## src/rtl/seven_seg_scan_ctrl_pkg.sv

```systemverilog
// Shared types and constants for the 7-segment scan controller.
package seven_seg_pkg;

   typedef enum logic [1:0] {
      StIdle,
      StBlank,
      StShow
   } scan_state_e;

   localparam logic [6:0]  SEG_OFF = 7'b0000000;
   localparam int unsigned BCD_W   = 4;

endpackage

```

## src/rtl/seven_seg_scan_ctrl_decoder.sv

```systemverilog
// BCD to 7-segment decoder, segments packed {g,f,e,d,c,b,a}, active-high.
module seven_segment_decoder
   import seven_seg_pkg::*;
(
   input  logic [BCD_W-1:0] i_bcd,
   output logic [6:0]       o_seg
);

   always_comb begin
      o_seg = SEG_OFF;
      case (i_bcd)
         4'd0:    o_seg = 7'b0111111;
         4'd1:    o_seg = 7'b0000110;
         4'd2:    o_seg = 7'b1011011;
         4'd3:    o_seg = 7'b1001111;
         4'd4:    o_seg = 7'b1100110;
         4'd5:    o_seg = 7'b1101101;
         4'd6:    o_seg = 7'b1111101;
         4'd7:    o_seg = 7'b0000111;
         4'd8:    o_seg = 7'b1111111;
         4'd9:    o_seg = 7'b1101111;
         default: o_seg = SEG_OFF;
      endcase
   end

endmodule

```

## src/rtl/seven_seg_scan_ctrl.sv

```systemverilog
// Time-multiplexed scan controller driving one digit at a time with a blanking gap.
module seven_seg_scan_ctrl
   import seven_seg_pkg::*;
#(
   parameter int unsigned NUM_DIGITS   = 4,
   parameter int unsigned PRESCALE     = 50000,
   parameter int unsigned BLANK_CYCLES = 16
) (
   input  logic                        i_clk,
   input  logic                        i_rst,
   input  logic                        i_enable,
   input  logic                        i_load,
   input  logic [BCD_W*NUM_DIGITS-1:0] i_value_in,
   input  logic                        i_lz_blank_en,
   output logic [NUM_DIGITS-1:0]       o_anode,
   output logic [6:0]                  o_segments,
   output logic                        o_load_pending,
   output logic                        o_frame_done
);

   localparam int unsigned CntW = $clog2(PRESCALE);
   localparam int unsigned IdxW = $clog2(NUM_DIGITS);
   localparam int unsigned ValW = BCD_W * NUM_DIGITS;

   localparam logic [CntW-1:0] BlankLast = CntW'(BLANK_CYCLES - 1);
   localparam logic [CntW-1:0] ShowLast  = CntW'(PRESCALE - BLANK_CYCLES - 1);
   localparam logic [IdxW-1:0] IdxLast   = IdxW'(NUM_DIGITS - 1);

   scan_state_e           r_state, w_state_nxt;
   logic [CntW-1:0]       r_cnt, w_cnt_nxt;
   logic [IdxW-1:0]       r_idx, w_idx_nxt;
   logic [ValW-1:0]       r_shadow, w_shadow_nxt;
   logic [ValW-1:0]       r_pending, w_pending_nxt;
   logic                  r_load_pending, w_load_pending_nxt;
   logic [NUM_DIGITS-1:0] r_anode, w_anode_nxt;
   logic [6:0]            r_segments, w_segments_nxt;

   logic                  w_frame_end;
   logic                  w_capture;
   logic [BCD_W-1:0]      w_digit;
   logic                  w_digit_blank;
   logic                  w_zero_above;
   logic [6:0]            w_dec_seg;

   always_comb begin
      w_state_nxt = r_state;
      w_cnt_nxt   = r_cnt;
      w_idx_nxt   = r_idx;
      w_frame_end = 1'b0;
      if (!i_enable) begin
         w_state_nxt = StIdle;
         w_cnt_nxt   = '0;
         w_idx_nxt   = '0;
      end else begin
         case (r_state)
            StIdle: begin
               w_state_nxt = StBlank;
               w_cnt_nxt   = '0;
               w_idx_nxt   = '0;
            end
            StBlank: begin
               if (r_cnt == BlankLast) begin
                  w_state_nxt = StShow;
                  w_cnt_nxt   = '0;
               end else begin
                  w_cnt_nxt = r_cnt + CntW'(1);
               end
            end
            StShow: begin
               if (r_cnt == ShowLast) begin
                  w_state_nxt = StBlank;
                  w_cnt_nxt   = '0;
                  if (r_idx == IdxLast) begin
                     w_idx_nxt   = '0;
                     w_frame_end = 1'b1;
                  end else begin
                     w_idx_nxt = r_idx + IdxW'(1);
                  end
               end else begin
                  w_cnt_nxt = r_cnt + CntW'(1);
               end
            end
            default: begin
               w_state_nxt = StIdle;
               w_cnt_nxt   = '0;
               w_idx_nxt   = '0;
            end
         endcase
      end
   end

   // Shadow only changes on IDLE exit or at a frame boundary, so a frame never tears.
   assign w_capture = (r_state == StIdle && i_enable) || w_frame_end;

   always_comb begin
      w_shadow_nxt       = r_shadow;
      w_pending_nxt      = r_pending;
      w_load_pending_nxt = r_load_pending;
      if (w_capture) begin
         if (i_load) begin
            w_shadow_nxt = i_value_in;
         end else if (r_load_pending) begin
            w_shadow_nxt = r_pending;
         end
         w_load_pending_nxt = 1'b0;
      end else if (i_load) begin
         w_pending_nxt      = i_value_in;
         w_load_pending_nxt = 1'b1;
      end
   end

   // Outputs are derived from next state so they are valid on the first SHOW cycle.
   always_comb begin
      w_digit       = '0;
      w_digit_blank = 1'b0;
      w_zero_above  = 1'b1;
      for (int i = NUM_DIGITS - 1; i >= 0; i--) begin
         w_zero_above = w_zero_above && (w_shadow_nxt[i*BCD_W +: BCD_W] == '0);
         if (IdxW'(i) == w_idx_nxt) begin
            w_digit       = w_shadow_nxt[i*BCD_W +: BCD_W];
            w_digit_blank = i_lz_blank_en && w_zero_above && (i != 0);
         end
      end
   end

   seven_segment_decoder u_decoder (
      .i_bcd (w_digit),
      .o_seg (w_dec_seg)
   );

   always_comb begin
      w_anode_nxt    = '0;
      w_segments_nxt = SEG_OFF;
      if (w_state_nxt == StShow) begin
         w_anode_nxt    = {{(NUM_DIGITS-1){1'b0}}, 1'b1} << w_idx_nxt;
         w_segments_nxt = w_digit_blank ? SEG_OFF : w_dec_seg;
      end
   end

   always_ff @(posedge i_clk) begin
      if (i_rst) begin
         r_state        <= StIdle;
         r_cnt          <= '0;
         r_idx          <= '0;
         r_shadow       <= '0;
         r_pending      <= '0;
         r_load_pending <= 1'b0;
         r_anode        <= '0;
         r_segments     <= SEG_OFF;
      end else begin
         r_state        <= w_state_nxt;
         r_cnt          <= w_cnt_nxt;
         r_idx          <= w_idx_nxt;
         r_shadow       <= w_shadow_nxt;
         r_pending      <= w_pending_nxt;
         r_load_pending <= w_load_pending_nxt;
         r_anode        <= w_anode_nxt;
         r_segments     <= w_segments_nxt;
      end
   end

   assign o_anode        = r_anode;
   assign o_segments     = r_segments;
   assign o_load_pending = r_load_pending;
   assign o_frame_done   = w_frame_end && !i_rst;

endmodule

```

## config.mk

```make
export PLATFORM = asap7
export DESIGN_NAME = seven_seg_scan_ctrl
export DESIGN_NICKNAME = d
export VERILOG_FILES = /design/src/rtl/seven_seg_scan_ctrl_pkg.sv /design/src/rtl/seven_seg_scan_ctrl_decoder.sv /design/src/rtl/seven_seg_scan_ctrl.sv
export SDC_FILE = /design/constraint.sdc
export NUM_CORES = 1
export LEC_CHECK = 0
export BUFFER_PORTS_ARGS = -buffer_cell BUFx2_ASAP7_75t_R
export CORE_MARGIN = 1.2
export CORE_UTILIZATION = 35
export CORNER = BC
export DETAILED_ROUTE_END_ITERATION = 12
export SETUP_SLACK_MARGIN = 40.0
export SLEW_MARGIN = 30
export SYNTH_ARGS = -nofsm -noshare
export SYNTH_HDL_FRONTEND = slang
export SYNTH_SLANG_ARGS = --single-unit
```

## constraint.sdc

```tcl
# times in ps, capacitances in fF
create_clock -name i_clk -period 600 [get_ports i_clk]
set_input_delay 30 -clock i_clk [delete_from_list [all_inputs] [get_ports i_clk]]
set_output_delay 30 -clock i_clk [all_outputs]
set_load 2 [all_outputs]
```

==> results of run 1 <==
[flip-flops by register name, indices dropped and copies added, names as in the netlist]
register and flops:
o_anode 4, o_load_pending 1, o_segments 7, r_cnt 16
r_idx 2, r_pending 16, r_shadow 16, r_state 2
[cell families after synthesis]
group / count (synthesis) / share of synthesized area [%]
simple gates: 179 / 32.8
xor+xnor: 5 / 1.56
compound gates: 92 / 22.1
buf+inv: 54 / 7.19
flops: 64 / 36.4
[report_power, final]
part	internal (W)	switching, W	leakage, nW
sequential	0.000168	0.00000482	10.4
combinational	0.0000269	0.0000279	22.8
clock	0.0000709	0.0000625	1.54
[cell type report]
type / count / area share, %
sequential: 64 / 33.2
tap: 88 / 4.57
multi-input combinational: 276 / 51.6
clock buffer: 13 / 2.96
inverter: 31 / 2.54
timing repair buffer: 36 / 4.67
clock inverter: 3 / 0.441
[worst register-to-register path, stage by stage (launching register included)]
cell	delay, ps
DFFHQNx1	50
OR4x2	45
OR2x6	26
OA21x2	23
AO221x1	40
OA211x2	40
OR4x1	46
OA31x2	37
OA21x2	24
OA211x2	29
[synthesized netlist by cell type (all sizes together)]
library cell  number  area (sq um)
AND4               7         0.729
OA21              18          1.84
OR3               19          1.82
AOI221             2         0.408
AO22               6         0.787
OA31               4         0.875
NOR2              23          2.01
OAI22              2         0.292
NAND3              1         0.292
XOR2               2         0.321
AO21               9         0.787
NOR3               3         0.481
OA211             25          2.92
AND3              37          3.30
OA33               2         0.292
INV               31          1.43
AND2              26          2.27
AND5               4         0.467
DFFHQN            64          18.7
OR4                7         0.773
OAI21              4         0.467
AO33               2         0.292
AO211              1         0.233
AO221              1         0.146
AO31               1         0.233
NAND2             44          3.85
BUF               23          2.26
AOI21              4         0.467
AO32              11          1.31
XNOR2              3         0.481
OR2                8         0.816
[worst paths after layout]
check | start | endpoint | slack, ps | cells after the start
hold / removal | i_value_in[1] | r_pending[1] | 2 | 2
setup / recovery | r_cnt[0] | o_segments[3] | 239 | 9
setup reg to reg | r_cnt[0] | o_segments[3] | 239 | 9
hold reg to reg | r_cnt[3] | r_cnt[3] | 46 | 2
[through the flow]
stage,hold slack [ps],power [W],utilization [%],instance area (sq um),cells
after floorplan,41.1,0.000227,-,51.3,394
after global placement,45.6,0.000233,37.8,54.0,492
after detailed placement,46.0,0.000233,37.8,54.0,492
after CTS,0.896,0.000363,39.1,55.9,508
after global routing,0.245,0.000372,39.2,56.1,511
final,2.18,0.000361,39.2,56.1,511
[per-layer routing]
metal	GRT usage, %	share of wire (%)	vias to the layer above	wire length [um]
M1	-	-	1449	-
M2	13.9	45	1903	427
M3	9.51	42	175	400
M4	1.90	9.1	30	86
M5	2.37	3.1	0	29
M6	0	0	0	0
M7	0	0	-	0
==> results.ini, run 1 <==
[timing]
hold_viol = 0
finalCritPeriodShare_pct = 60.2
tightest_slew_ps = 195
clock.fmax_mhz = 2770
finalSetupViolations = 0
finalSetupTns_ps = 0
min_period_ps = 361
relSlewSlack_pct = 38.9
clock_skew_ps = 2.83
slew_viol_final = 0
rsz0062_at_grt = no
setup_slack_ps = 239

[final_layout]
final-seq-area_sq_um = 18.7
layout_commonest_cell = DFFHQNx1
n_antenna_cell = 0
fin_nets = 439
drive_above_1_share_pct = 38.5
multiInputGateArea_sq_um = 29.0
syn2layout_area_growth_pct = 9.43
layout_common_cells = DFFHQNx1, NAND2x1, BUFx2, AND3x1, INVx1
fill_cells = 713

[global_route]
grt_pass1_wl_um = 1530
grt_pass1_vias = 3239
grt_max_degree = 33
grt_overflow = 0
grt_util_all_layers_pct = 5.63

[logic_synthesis]
netlist_area_sq_um = 51.3
yosysWarnings = 1
syn_area_per_cell_sq_um = 0.130
synthCells = 394
synth_nets = 415
synth_cell_type_count = 42
synth_seq_cells = 64
seq_area_frac_synth_pct = 36.4

[critical_path]
cp-start-kind = flop
crit_fanout = 10
worst_ep_arrival_time_ps = 407
path_buf_inv = 0
max_stage_delay_ps = 50
critPathSlowestCell = DFFHQNx1
setup.worst_path.end_class = flop
path_delay_family = compound AO/OA/AOI/OAI gates
required_ps = 646
crit_chain = OR4x2 -> OR2x6 -> OA21x2 -> AO221x1 -> OA211x2 -> OR4x1 -> OA31x2 -> OA21x2 -> OA211x2
path_class = flop to flop

[floorplan]
die-area_sq_um = 210
die_x_um = 14.5
ios = 34
rows = 44
core_area_sq_um = 143
initial_core_util_pct = 35.9
die_h_um = 14.5

[detailed_routing]
vias = 3557
remaining_drc_errors = 0
via_per_inst = 6.96
drt_iter0_drc = 70
dr.pass1.iters = 4
post_drt_wl_per_cell_um = 1.85
drtAntennaViolNets = 0
routed_wirelength_um = 944

[place]
place_congestion = 0.561
port-buffer-count = 33
pre_cts_slack_ps = 235
dpl.hpwl_um = 689

[clocking]
clk_pin_slew_worst_paths_ps = 18
cts_resized = 0
cts_inserted_buffers = 9
clk_path_buf_depth = 2
clk_latency_ps = 47
cts_root_buf = BUFx4
cts.sinks = 64
cts_tree = done
cts_hold_buf = 0
htree_levels = 3
cts_setup_buffers = 0

[pwr]
p_per_area_nw_per_um2 = 6440
peakVddDrop_mv = 1.43
power_leakage_nw = 34.8

[worst_hold_path]
min-delay-path-class = input port to flop

[run_status]
status = complete, no violations

[job]
max_cap_viol_count = 0

Power figures use the tool's default switching activity.
==> run 2: changes to the inputs <==
- ABC_AREA: default -> 1
- clock period: 600 -> 320 ps (I/O delays scaled with it)
==> results.ini, run 2 <==
[detailed_routing]
via_per_inst = 6.08  ; -13%
post_drt_wl_per_cell_um = 1.64  ; -11%
routed_wirelength_um = 1090  ; +15%
remaining_drc_errors = 0  ; unchanged
drt_iter0_drc = 32  ; -54%
dr.pass1.iters = 3  ; -1
vias = 4035  ; +13%
drtAntennaViolNets = 0  ; unchanged

[final_layout]
fin_nets = 591  ; +35%
top_regs = r_cnt x16, r_pending x16, r_shadow x16
layout_commonest_cell = INVx1
fin_util_pct = 44.2  ; +4.9 points
n_antenna_cell = 0  ; unchanged
drive_above_1_share_pct = 36.1  ; -2.5 points
layout_common_cells = INVx1, NOR2x1, BUFx2, DFFHQNx1, NAND2x1
syn2layout_area_growth_pct = 21.2

[place]
dpl.hpwl_um = 796  ; +16%
place_congestion = 0.555  ; -1.1%
port-buffer-count = 33  ; unchanged
pre_cts_slack_ps = 14.2  ; -221 ps

[logic_synthesis]
synth_common_cells = INVx1, NOR2x1, DFFHQNx1
synth_ff_type = DFFHQNx1
synth_nets = 491  ; +18%
yosysTopAreaCell = DFFHQNx1
synthTopCellsByArea = DFFHQNx1, NOR2x1, NAND2x1
yosysWarnings = 1  ; unchanged
synth_top_area_share_pct = 33.8  ; -2.6 points
synth_async_sr_flop_share_pct = 0  ; unchanged
syn_area_per_cell_sq_um = 0.118  ; -9.7%
seq_area_frac_synth_pct = 33.8  ; -2.6 points
synth_cell_type_count = 27  ; -36%
netlist_area_sq_um = 55.3  ; +7.7%
synth_seq_cells = 64  ; unchanged
synth.most_common_cell = INVx1
synthCells = 470  ; +19%

[worst_hold_path]
worstHoldStart = i_value_in[9]
min-delay-path-class = input port to flop

[critical_path]
path_class = flop to flop
required_ps = 358  ; -289 ps
cp-start-kind = flop
startpoint = r_cnt[1]
r2r_start = r_cnt[1]
crit_fanout = 8  ; -2
setup.worst_path.end_class = flop
worst_ep_arrival_time_ps = 319  ; -89 ps

[clocking]
clk_path_buf_depth = 2  ; unchanged
cts.sinks = 64  ; unchanged
cts_inserted_buffers = 9  ; unchanged
clk_pin_slew_worst_paths_ps = 16  ; -2 ps
htree_levels = 3  ; unchanged
cts_tree = done
cts_root_buf = BUFx4
clk_latency_ps = 46  ; about the same

[timing]
hold_slack_ps = 2.91  ; +0.736 ps
clock_skew_ps = 3.23  ; +0.400 ps
hold_viol = 0  ; unchanged
rsz0062_at_grt = yes
tightest_slew_ps = 82.5  ; -113 ps
setup_slack_ps = 39.1  ; -200 ps
clock.fmax_mhz = 3560  ; +29%
min_period_ps = 281  ; -80.1 ps
finalSetupViolations = 0  ; unchanged
slew_viol_final = 0  ; unchanged
relSlewSlack_pct = 74.2  ; +35 points
finalCritPeriodShare_pct = 87.8  ; +28 points
finalSetupTns_ps = 0  ; unchanged

[global_route]
grt_use_m3_pct = 12.1  ; +2.6 points
grt_use_m4_pct = 2.09  ; +0.19 points
m2_usage_pct = 13.4  ; -0.58 points
grt_overflow = 0  ; unchanged
grt_pass1_vias = 3956  ; +22%
grt_pass1_wl_um = 1760  ; +15%
grt_util_all_layers_pct = 6.06  ; +0.43 points
grt_max_degree = 22  ; -33%
grt.busiest_layer = M2

[job]
max_cap_viol_count = 0  ; unchanged

[floorplan]
die-area_sq_um = 224  ; +6.4%
initial_core_util_pct = 36.5  ; +0.61 points
die_x_um = 15.0  ; +3.2%
ios = 34  ; unchanged
core_area_sq_um = 152  ; +5.9%
die_h_um = 15.0  ; +3.2%
rows = 45  ; +2.3%

[run_status]
status = complete, no violations

[pwr]
p_per_area_nw_per_um2 = 9660  ; +50%
peakVddDrop_mv = 2.52  ; +76%
power_leakage_nw = 42.5  ; +22%
power_w = 0.000647  ; +79%

## run 2: critical path, stage by stage (launching register included)
cell      delay [ps]
DFFHQNx2          47
NOR2x2            13
NAND2x2           18
INVx2              9
NAND2x2           12
NOR2x2             9
AOI21x1           18
NOR2x2            18
BUFx6f            20
AOI21x1           15
NOR2x1            11
NOR2x1            10
AOI21x1           17
INVx1             13
AO21x2            18
NOR2x1             9
NOR2x1             8
## run 2: logic make-up after synthesis
group | share of synthesized area [%]
AO/OA/AOI/OAI | 23.7
XOR/XNOR | 1.74
buffers and inverters | 8.49
flip-flops | 33.8
AND/OR/NAND/NOR | 32.3
## run 2: what timing repair did
item,in CTS,in global routing
pin swaps,15,14
endpoints found under the setup margin,19,17
endpoints found under the hold margin,22,3
hold buffers,22,3
gates resized for setup,15,6
gates cloned,0,1
setup buffers,28,5
## run 2: area by class of cell
type | count | area (sq um)
Multi-Input combinational cell | 314 | 32.4
Timing Repair Buffer | 103 | 8.33
Clock inverter | 1 | 0.0729
Fill cell | 830 | 84.6
Clock buffer | 14 | 1.28
Inverter | 78 | 3.50
Tap cell | 90 | 2.62
Sequential cell | 64 | 18.7
## run 2: where the power goes
group / internal, W / leakage, nW / switching [W]
registers: 0.000315 / 10.7 / 0.00000758
clock network: 0.0000884 / 0.951 / 0.000105
logic: 0.0000579 / 30.8 / 0.0000738
## run 2: layer usage
layer  up-vias  part of all wire (%)  wire (um)
M7           -                     0          0
M6           0                     0          0
M5           0                   2.8         31
M4          34                   5.9         64
M3         131                    48        527
M2        2175                    43        466
M1        1695                     -          -
## run 2: per-stage QoR
stage | cells | instance area [sq um]
floorplan | 470 | 55.3
finish | 664 | 67.0
detailed placement | 590 | 60.1
CTS | 655 | 66.0
global placement | 590 | 60.1
global route | 664 | 67.0
## run 2: final timing paths
check | endpoint | slack [ps] | cells after the start
worst max register to register | o_segments[1] | 39 | 16
worst min register to register | r_pending[3] | 35 | 1
worst min-delay path | r_pending[9] | 3 | 3
worst max-delay path | o_segments[1] | 39 | 16
==> run 3: changes to the inputs <==
- BUFFER_PORTS_ARGS: -buffer_cell BUFx2_ASAP7_75t_R -> -buffer_cell BUFx4_ASAP7_75t_R
- PLACE_DENSITY_LB_ADDON: default -> 0.08
==> results.ini, run 3 (synthesis results as in run 2) <==
[detailed_routing]
remaining_drc_errors = 0  ; unchanged
dr.pass1.iters = 3  ; unchanged
drtAntennaViolNets = 0  ; unchanged
m3_length_um = 546  ; +3.6%
dr_wl_m4_um = 44  ; -31%
drt_iter0_drc = 31  ; -3.1%
routed_wirelength_um = 1090  ; unchanged
vias = 4019  ; -0.40%
via_per_inst = 6.05  ; -0.40%
post_drt_wl_per_cell_um = 1.64  ; unchanged
drt-m2-wl_um = 457  ; -1.9%

[clocking]
clk_pin_slew_worst_paths_ps = 16  ; about the same
cts_root_buf = BUFx4
cts_tree = done
cts.sinks = 64  ; unchanged
clk_latency_ps = 47  ; about the same
htree_levels = 3  ; unchanged
clk_path_buf_depth = 2  ; unchanged
cts_inserted_buffers = 9  ; unchanged

[worst_hold_path]
min-delay-path-class = input port to flop
worstHoldStart = i_value_in[10]
min_to = r_pending[10]
holdPathStages = 3  ; unchanged

[place]
place_congestion = 0.562  ; +1.2%
port-buffer-count = 33  ; unchanged
dpl.hpwl_um = 822  ; +3.3%
pre_cts_slack_ps = 10.8  ; -3.37 ps
placed_cells = 589  ; -0.17%

[final_layout]
fin_nets = 591  ; unchanged
syn2layout_area_growth_pct = 23.2
fill_cells = 855  ; +3.0%
drive_above_1_share_pct = 35.9  ; -0.17 points
multiInputGateArea_sq_um = 32.3  ; -0.45%
final-seq-area_sq_um = 18.7  ; about the same
fin_cells = 664  ; unchanged
layout_commonest_cell = INVx1
layout_common_cells = INVx1, NOR2x1, DFFHQNx1, NAND2x1, BUFx3
top_regs = r_cnt x16, r_pending x16, r_shadow x16
fin_util_pct = 44.9  ; +0.74 points
n_antenna_cell = 0  ; unchanged

[critical_path]
worst_ep_arrival_time_ps = 316  ; -2 ps
setup.worst_path.end_class = flop
max_stage_delay_ps = 46  ; about the same
cp-start-kind = flop
rr_worst_depth = 16  ; unchanged
crit_chain = NOR2x2 -> NAND2x2 -> INVx2 -> NAND2x2 -> NOR2x2 -> AOI21x1 -> NOR2x2 -> BUFx6f -> AOI21x1 -> NOR2x1 -> NOR2x1 -> AOI21x1 -> INVx1 -> AO21x2 -> NOR2x1 -> NOR2x1
crit_top_cell = NOR2x1
path_class = flop to flop
critPathSlowestCell = DFFHQNx2
required_ps = 359  ; about the same
path_buf_inv = 3  ; unchanged
r2r_start = r_cnt[0]
path_depth = 16  ; unchanged
crit_fanout = 8  ; unchanged
timing.rr.end = o_segments[1]
r2r_slack_ps = 43  ; +4 ps
path_delay_family = simple AND/OR/NAND/NOR gates

[pwr]
peakVddDrop_mv = 2.31  ; -8.5%
p_per_area_nw_per_um2 = 9810  ; +1.5%
power_leakage_nw = 44.0  ; +3.7%

[run_status]
status = complete, no violations

[timing]
tightest_slew_ps = 82.3  ; -0.256 ps
finalCritPeriodShare_pct = 86.7  ; -1.1 points
slew_viol_final = 0  ; unchanged
clock.fmax_mhz = 3610  ; +1.3%
relSlewSlack_pct = 74.3  ; +0.080 points
clock_skew_ps = 2.81  ; -0.413 ps
min_period_ps = 277  ; -3.56 ps
setup_slack_ps = 42.7  ; +3.56 ps
rsz0062_at_grt = yes
finalSetupViolations = 0  ; unchanged
hold_viol = 0  ; unchanged
finalSetupTns_ps = 0  ; unchanged
hold_slack_ps = 6.43  ; +3.52 ps

[floorplan]
core_area_sq_um = 152  ; unchanged
die_x_um = 15.0  ; unchanged
die-area_sq_um = 224  ; unchanged
initial_core_util_pct = 36.5  ; unchanged
ios = 34  ; unchanged
die_h_um = 15.0  ; unchanged
rows = 45  ; unchanged

[global_route]
grt_pass1_vias = 4031  ; +1.9%
grt_pass1_wl_um = 1830  ; +3.9%
grt_overflow = 0  ; unchanged
grt_max_degree = 21  ; -4.5%
grt_util_all_layers_pct = 6.36  ; +0.30 points

[job]
max_cap_viol_count = 0  ; unchanged

run 3: power by group:
part           leakage [nW]  total (W)  internal (W)  switching [W]
Clock                  1.08   0.000208      0.000101       0.000107
Sequential             10.6   0.000322      0.000315     0.00000748
Combinational          32.3   0.000138     0.0000637      0.0000741
run 3: through the flow:
stage	total power [W]	instance area (sq um)
after floorplan	0.000433	55.3
after global placement	0.000455	61.0
after detailed placement	0.000455	61.0
after CTS	0.000670	67.3
after global routing	0.000690	68.1
final	0.000668	68.1
run 3: cell type report:
cell class,instances,area share (%)
multi-input cells,314,47.4
clock buffers,15,2.18
inverters,78,5.14
flip-flops and latches,64,27.5
repair buffers,103,13.9
well taps,90,3.85
run 3: what timing repair did:
item / in CTS / in global routing
pin swaps: 12 / 13
resized for setup: 14 / 4
setup buffers: 30 / 8
endpoints found under the hold margin: 23 / 0
endpoints found under the setup margin: 20 / 14
cloned: 1 / 0
hold buffers: 21 / 0
run 3: per-layer routing:
metal / part of all wire (%) / track usage (%)
M2: 42 / 13.7
M3: 50 / 12.9
M4: 4.0 / 1.41
M5: 3.8 / 2.79
M6: 0 / 0
M7: 0 / 0
run 3: worst max path at each step:
stage,start,endpoint,slack [ps]
CTS,r_cnt[13],o_segments[0],38
global placement,r_cnt[12],o_segments[1],12
detailed placement,r_cnt[1],o_segments[1],11
global route,r_cnt[12],o_segments[0],30
floorplan,r_cnt[0],o_segments[1],40
finish,r_cnt[0],o_segments[1],43
run 3: tightest hold or removal path, delay by kind of cell:
kind,cells,cell delay (ps)
buf+inv,2,27
compound gates,1,21
